==> config.mk <==
export PLATFORM = ihp-sg13g2
export DESIGN_NAME = usb_line_rx
export DESIGN_NICKNAME = d
export VERILOG_FILES = /design/src/rtl/usb_line_rx.sv
export SDC_FILE = /design/constraint.sdc
export NUM_CORES = 1
export LEC_CHECK = 0
export BUFFER_PORTS_ARGS = -buffer_cell sg13g2_buf_2
export CAP_MARGIN = 0
export CORE_UTILIZATION = 25
export DETAILED_ROUTE_END_ITERATION = 12
export SYNTH_ARGS = -nofsm -noshare
export SYNTH_HDL_FRONTEND = slang
export SYNTH_SLANG_ARGS = --single-unit
==> constraint.sdc <==
create_clock -name clk -period 1.8 [get_ports clk]
set_clock_uncertainty 0.05 [all_clocks]
set_input_delay 0.54 -clock clk [delete_from_list [all_inputs] [get_ports clk]]
set_output_delay 0.54 -clock clk [all_outputs]
set_load 0.01 [all_outputs]
==> src/rtl/usb_line_rx.sv <==
// USB receive front-end: pad synchroniser, J/K/SE0/SE1 decode, glitch filter,
// bit-centre DPLL strobe and bus-reset (long SE0) detection.
module usb_line_rx #(
  parameter int unsigned CLKS_PER_BIT = 10,
  parameter int unsigned FILTER_LEN   = 2,
  parameter bit          LOW_SPEED    = 1'b1,
  parameter int unsigned RESET_CLKS   = 38
) (
  input  logic clk,
  input  logic rst,
  input  logic i_dp,
  input  logic i_dn,
  output logic o_usb_j_not_k,
  output logic o_usb_se0,
  output logic o_usb_se1,
  output logic o_bit_strobe,
  output logic o_line_reset
);

  typedef enum logic [1:0] {LineJ, LineK, LineSe0, LineSe1} line_e;

  // Pad levels that encode J for the selected speed.
  localparam logic JDp = LOW_SPEED ? 1'b0 : 1'b1;
  localparam logic JDn = LOW_SPEED ? 1'b1 : 1'b0;

  localparam logic [2:0]  FilterLen  = 3'(FILTER_LEN);
  localparam logic [5:0]  PhaseLast  = 6'(CLKS_PER_BIT - 1);
  localparam logic [5:0]  PhaseMid   = 6'(CLKS_PER_BIT / 2);
  localparam logic [15:0] ResetClks  = 16'(RESET_CLKS);

  logic dp_meta_q, dp_sync_q, dn_meta_q, dn_sync_q;

  line_e       raw, raw_q, filt_q, filt_d;
  logic [2:0]  stab_q, stab_d;
  logic [5:0]  phase_q, phase_d;
  logic        strobe_q, strobe_d;
  logic        j_q, j_d;
  logic [15:0] se0_cnt_q, se0_cnt_d;

  always_ff @(posedge clk or posedge rst) begin
    if (rst) begin
      dp_meta_q <= JDp;
      dp_sync_q <= JDp;
      dn_meta_q <= JDn;
      dn_sync_q <= JDn;
    end else begin
      dp_meta_q <= i_dp;
      dp_sync_q <= dp_meta_q;
      dn_meta_q <= i_dn;
      dn_sync_q <= dn_meta_q;
    end
  end

  always_comb begin
    raw = LineJ;
    if (dp_sync_q == dn_sync_q) begin
      raw = dp_sync_q ? LineSe1 : LineSe0;
    end else begin
      raw = (dp_sync_q == JDp) ? LineJ : LineK;
    end
  end

  // State register.
  always_ff @(posedge clk or posedge rst) begin
    if (rst) begin
      raw_q     <= LineJ;
      stab_q    <= '0;
      filt_q    <= LineJ;
      phase_q   <= '0;
      strobe_q  <= 1'b0;
      j_q       <= 1'b1;
      se0_cnt_q <= '0;
    end else begin
      raw_q     <= raw;
      stab_q    <= stab_d;
      filt_q    <= filt_d;
      phase_q   <= phase_d;
      strobe_q  <= strobe_d;
      j_q       <= j_d;
      se0_cnt_q <= se0_cnt_d;
    end
  end

  // Next-state logic.
  always_comb begin
    stab_d    = stab_q;
    filt_d    = filt_q;
    phase_d   = phase_q;
    strobe_d  = 1'b0;
    j_d       = j_q;
    se0_cnt_d = se0_cnt_q;

    if (raw != raw_q) begin
      stab_d = 3'd1;
    end else if (stab_q != FilterLen) begin
      stab_d = stab_q + 3'd1;
    end

    if (stab_d == FilterLen && raw != filt_q) begin
      filt_d = raw;
    end

    // A filtered transition realigns the phase and so suppresses a coincident strobe.
    if (filt_d != filt_q || phase_q == PhaseLast) begin
      phase_d = '0;
    end else begin
      phase_d = phase_q + 6'd1;
    end
    strobe_d = (phase_d == PhaseMid);

    unique case (filt_d)
      LineJ:   j_d = 1'b1;
      LineK:   j_d = 1'b0;
      default: j_d = j_q;
    endcase

    if (filt_q != LineSe0) begin
      se0_cnt_d = '0;
    end else if (se0_cnt_q != ResetClks) begin
      se0_cnt_d = se0_cnt_q + 16'd1;
    end
  end

  // Outputs.
  always_comb begin
    o_usb_j_not_k = j_q;
    o_usb_se0     = (filt_q == LineSe0);
    o_usb_se1     = (filt_q == LineSe1);
    o_bit_strobe  = strobe_q;
    o_line_reset  = (se0_cnt_q == ResetClks);
  end

endmodule

# [Yosys cells after proc, flatten, opt, wreduce, memory -nomap -nowiden]
# Index checks and enable logic that the tools add are counted.
[word_totals] ff_bits=35 in_bits=4 output_inout_bits=5
[classes] addsub=3 eq_ne=14 muxes=10 n_reduce_logical=5
[op_table] operator="two-way mux 16 bit" count=2
[op_table] operator="adder 16 x 1 -> 16 bit (second input constant)" count=1
[op_table] operator="equality test 16 x 6 -> 1 bit (second input constant)" count=1
[op_table] operator="!= test 16 x 6 -> 1 bit (second input constant)" count=1
[op_table] operator="adder 6 x 1 -> 6 bit (second input constant)" count=1
[op_table] operator="equality test 6 x 3 -> 1 bit (second input constant)" count=1
[op_table] operator="equality test 6 x 4 -> 1 bit (second input constant)" count=1
[op_table] operator="two-way mux 3 bit" count=2
[op_table] operator="two-way mux 6 bit" count=1
[op_table] operator="!= test 2 bit" count=3
[op_table] operator="equality test 2 bit (second input constant)" count=2
[op_table] operator="two-way mux 2 bit" count=2
[op_table] operator="nonzero test 2 bit" count=2
[op_table] operator="adder 3 x 1 -> 3 bit (second input constant)" count=1
[op_table] operator="equality test 3 x 2 -> 1 bit (second input constant)" count=1
[op_table] operator="!= test 3 x 2 -> 1 bit (second input constant)" count=1
[op_table] operator="equality test 2 x 1 -> 1 bit (second input constant)" count=1
[op_table] operator="logical NOT 2 bit" count=1
[op_table] operator="two-way mux 1 bit" count=2
[op_table] operator="!= test 2 bit (second input constant)" count=1
[op_table] operator="case mux 1 bit (2 select lines)" count=1
[op_table] operator="equality test 1 bit" count=1
[op_table] operator="logical AND 1 bit" count=1
[op_table] operator="logical OR 1 bit" count=1

# [Longest topological paths before layout]
[logic_depth] ltp_word=11 ltp_mapped=6

# [Worst setup path after synthesis]
# Ideal clock, no wire load.
[synth_path] kind="register to register" from="register dn_sync_q" to="register filt_q[1]" setup_ns=0.122 arrival_ns=1.064 path_slack_ns=0.564 stages_incl_launch_ff=5 synth_period_minus_slack_ns=1.236 cell_sequence="dfrbpq_1 > xnor2_1 > mux2_2 > nor4_2 > mux2_1"
[synth_between] elab_chain_cells=7 word_cells_on_any_way=8
[synth_rtl] item="from (decl)" line_no="31" rtl="logic dp_meta_q, dp_sync_q, dn_meta_q, dn_sync_q;"
[synth_rtl] item="from (signal assigned)" line_no="45" rtl="dn_sync_q <= JDn;"
[synth_rtl] item="from (signal assigned)" line_no="50" rtl="dn_sync_q <= dn_meta_q;"
[synth_rtl] item="equality test 1 bit (*)" line_no="56" rtl="if (dp_sync_q == dn_sync_q) begin"
[synth_rtl] item="two-way mux 2 bit (*)" line_no="56"
[synth_rtl] item="!= test 2 bit" line_no="93" rtl="if (raw != raw_q) begin"
[synth_rtl] item="two-way mux 3 bit" line_no="93"
[synth_rtl] item="equality test 3 x 2 -> 1 bit" line_no="99" rtl="if (stab_d == FilterLen && raw != filt_q) begin"
[synth_rtl] item="logical AND 1 bit" line_no="99"
[synth_rtl] item="two-way mux 2 bit (*)" line_no="99"
[synth_rtl] item="named net filt_d[1]" line_no="33" rtl="line_e raw, raw_q, filt_q, filt_d;"
[synth_rtl] item="to (signal assigned)" line_no="68" rtl="filt_q <= LineJ;"
[synth_rtl] item="to (signal assigned)" line_no="76" rtl="filt_q <= filt_d;"
[synth_rtl] item="to (decl)" line_no="33"
# Mark *: on every way through the listed nets, which the timed path passes. The rest lies on a longest branch.
# A chain may end at the register's enable or synchronous reset.

# [Worst setup path in the final report]
[layout_path] from="register se0_cnt_q[0]" to="output port o_line_reset"
[layout_between] elab_chain_cells=1
[layout_rtl] item="from (decl)" line_no="38" rtl="logic [15:0] se0_cnt_q, se0_cnt_d;"
[layout_rtl] item="from (signal assigned)" line_no="80" rtl="se0_cnt_q <= se0_cnt_d;"
[layout_rtl] item="equality test 16 x 6 -> 1 bit" line_no="130" rtl="o_line_reset = (se0_cnt_q == ResetClks);"
[layout_rtl] item="to (decl)" line_no="17" rtl="output logic o_line_reset"
# Every way passes these cells.

==> results.sh <==
export IMPL_final_area_um2=3200
export IMPL_ys_seq_elements=35
export IMPL_setup_viol=0
export IMPL_crit_buf_inv=1
export IMPL_power_w=0.00197
export IMPL_post_dp_cell_area_um2=3040
export IMPL_cp_required_ns=1.21
export IMPL_rsz0062_at_grt="no"
export IMPL_regArea_um2=1710
export IMPL_endpoint_kind="primary output"
export IMPL_netlist_area_um2=2930
export IMPL_die_h_um=143
export IMPL_min_from="dp_meta_q"
export IMPL_dpl_worst_slack_ns=0.473
export IMPL_io_pins=9
export IMPL_nets=180
export IMPL_grt_pass1_vias=1142
export IMPL_reg2reg_from="se0_cnt_q[0]"
export IMPL_yosysTopAreaCellShare_pct=58.4
export IMPL_dr_total_vias=1101
export IMPL_netlist_top_cells_area="dfrbpq_1 58%, xor2_1 5.4%, nor2_1 4.2%"
export IMPL_final_setup_worst_slack_ns=0.289
export IMPL_coreArea_um2=11400
export IMPL_clk_latency_ns=0.22
export IMPL_avgViaCountPerCell=6.15
export IMPL_worstSetupStartpointType="flip-flop"
export IMPL_maxSlewViolCount=0
export IMPL_grt_max_degree=9
export IMPL_r2r_setup_slack_ns=0.43
export IMPL_drtPass1Iterations=3
export IMPL_slowest_delay_ns=0.23
export IMPL_wl_metal2_mm=2.01
export IMPL_synthesis_area_per_instance_um2=19.3
export IMPL_r2r_end="se0_cnt_q[10]"
export IMPL_multi_input_comb_area_um2=1150
export IMPL_drv_fanout=0
export IMPL_post_synth_top_area_cell="dfrbpq_1"
export IMPL_drcViolationCount=0
export IMPL_tightest_slew_ns=0.289
export IMPL_max_cap_violations=0
export IMPL_grt_use_total_pct=2.94
export IMPL_gp_congestion=0.462
export IMPL_die_x_um=143
export IMPL_initial_core_util_pct=25.7
export IMPL_cpMaxStageDelayCell="dfrbpq_1"
export IMPL_syn_inst=152
export IMPL_synth_warnings=1
export IMPL_clkTransAtPathRegs_ns=0.04
export IMPL_cts_tree="built"
export IMPL_clk_path_buf_depth=2
export IMPL_hpwl_mm=2.77
export IMPL_clock_sinks=35
export IMPL_postCtsResizedCells=0
export IMPL_min_to="dp_sync_q"
export IMPL_cts_buffers=9
export IMPL_drt_iter0_markers=50
export IMPL_path_max_fanout=6
export IMPL_ys_flop_type="dfrbpq_1"
export IMPL_wl_metal3_mm=1.82
export IMPL_reg2reg_depth=5
export IMPL_cp_top_family="simple AND/OR/NAND/NOR gates"
export IMPL_tap_cells=0
export IMPL_drive_gt1_share_pct=11.2
export IMPL_whs_path_depth=0
export IMPL_netlist_top_cells_count="35 x dfrbpq_1, 17 x nor2_1, 11 x xor2_1"
export IMPL_cts_setup_buffers=0
export IMPL_root_buffer="buf_4"
export IMPL_syn_to_final_growth_pct=9.03
export IMPL_vdd_ir_drop_max_v=0.00789
export IMPL_min_delay_path_class="reg2reg"
export IMPL_route_antenna_remaining_nets=0
export IMPL_cts_hold_buffers=0
export IMPL_wl_per_cell_um=21.6
export IMPL_fp_dieArea_um2=20500
export IMPL_power_density_nw_per_um2=615
export IMPL_fin_setup_tns_ns=0
export IMPL_slew_headroom_pct=88.5
export IMPL_worstSetupPathType="reg2out"
export IMPL_portBuffers=8
export IMPL_fmax_mhz=662
export IMPL_worstPathCellList="nor4_1 > and4_1 > buf_2"
export IMPL_grt_overflow=0
export IMPL_seq_area_frac_synth_pct=58.4
export IMPL_totalWireLength_mm=3.87
export IMPL_min_period_ns=1.51
export IMPL_p_leak_nw=525
export IMPL_synth_most_common_cell="dfrbpq_1"
export IMPL_antennaDiodeCount=0
export IMPL_grt_pass1_wl_mm=6.46
export IMPL_period_share_pct=84.0
export IMPL_final_fill_count=770
export IMPL_placementRows=28
export IMPL_postSynthNetCount=156
export IMPL_status="finished clean"
export IMPL_htree_levels=3
export IMPL_synth_cell_types=25
export IMPL_finalHoldViolCount=0
export IMPL_worstPathArrival_ns=0.92
export IMPL_antenna_found_initial=0
export IMPL_route_metal4_wl_um=38
-- final cells by class --
cell class                 count  share of cell area (%)
inverter                       7                    1.19
sequential                    35                    53.6
clock inverter                 5                   0.851
clock buffer                   9                    4.08
multi-input combinational    106                    36.0
timing repair buffer          17                    4.31
-- worst max-delay path by stage --
| stage | from | end | cells past startpoint |
|---|---|---|---|
| after CTS | se0_cnt_q[0] | o_line_reset | 3 |
| after global placement | dn_sync_q | o_usb_j_not_k | 5 |
| after detailed placement | se0_cnt_q[0] | se0_cnt_q[10] | 5 |
| after global routing | se0_cnt_q[0] | o_line_reset | 3 |
| after floorplan | rst | dn_meta_q | 1 |
| final | se0_cnt_q[0] | o_line_reset | 3 |
-- worst reg2reg max path, stage by stage (launching register included) --
cell	delay, ns
dfrbpq_1	0.24
and4_1	0.27
nand3_1	0.31
buf_1	0.16
or3_1	0.15
a21oi_1	0.07
-- kinds of logic after synthesis --
group,Yosys count,share of synthesized area (%)
AND/OR/NAND/NOR,69,22.3
flip-flops,35,58.4
XOR/XNOR,19,9.40
AO/OA/AOI/OAI,12,3.71
buffers and inverters,11,2.35
multiplexers,6,3.77
-- registers in the layout (all words and copies together), names as in the netlist --
| signal | flops |
|---|---|
| filt_q | 2 |
| dn_sync_q | 1 |
| se0_cnt_q | 16 |
| o_usb_j_not_k | 1 |
| dn_meta_q | 1 |
| raw_q | 2 |
| dp_meta_q | 1 |
| phase_q | 6 |
| o_bit_strobe | 1 |
| stab_q | 3 |
| dp_sync_q | 1 |
-- metrics by stage --
| stage | hold slack, ns | std cells | utilization, % |
|---|---|---|---|
| final | 0.146 | 179 | 28.0 |
| after global routing | 0.155 | 179 | 28.0 |
| after CTS | 0.148 | 179 | 28.0 |
| after detailed placement | 0.138 | 165 | 26.6 |
| after global placement | 0.135 | 165 | 26.6 |
| after floorplan | 0.134 | 152 | - |
-- metal layers --
metal / track usage (%) / up-vias / share of wire, %
Metal1: - / 599 / -
Metal2: 7.13 / 494 / 52
Metal3: 4.89 / 8 / 47
Metal4: 0 / 0 / 0.98
Metal5: 0 / - / 0
-- report_power, final --
| group | internal [W] | switching [W] | total, W |
|---|---|---|---|
| sequential | 0.00122 | 0.0000833 | 0.00130 |
| combinational | 0.000151 | 0.000143 | 0.000294 |
| clock | 0.000191 | 0.000178 | 0.000370 |
-- cells in the final DEF, fill, tap and decap left out, types with 5 or more instances in the layout --
cell type  count
nand3_1        5
nor3_1        10
dfrbpq_1      35
a21oi_1        7
buf_4          9
inv_1         12
or3_1          5
xnor2_1        8
xor2_1        11
o21ai_1        5
nand4_1        5
nor2_1        17
buf_2          8
mux2_1         5
nand2_1        9
buf_1          9
Note: power is estimated with default switching activity, not from simulation.
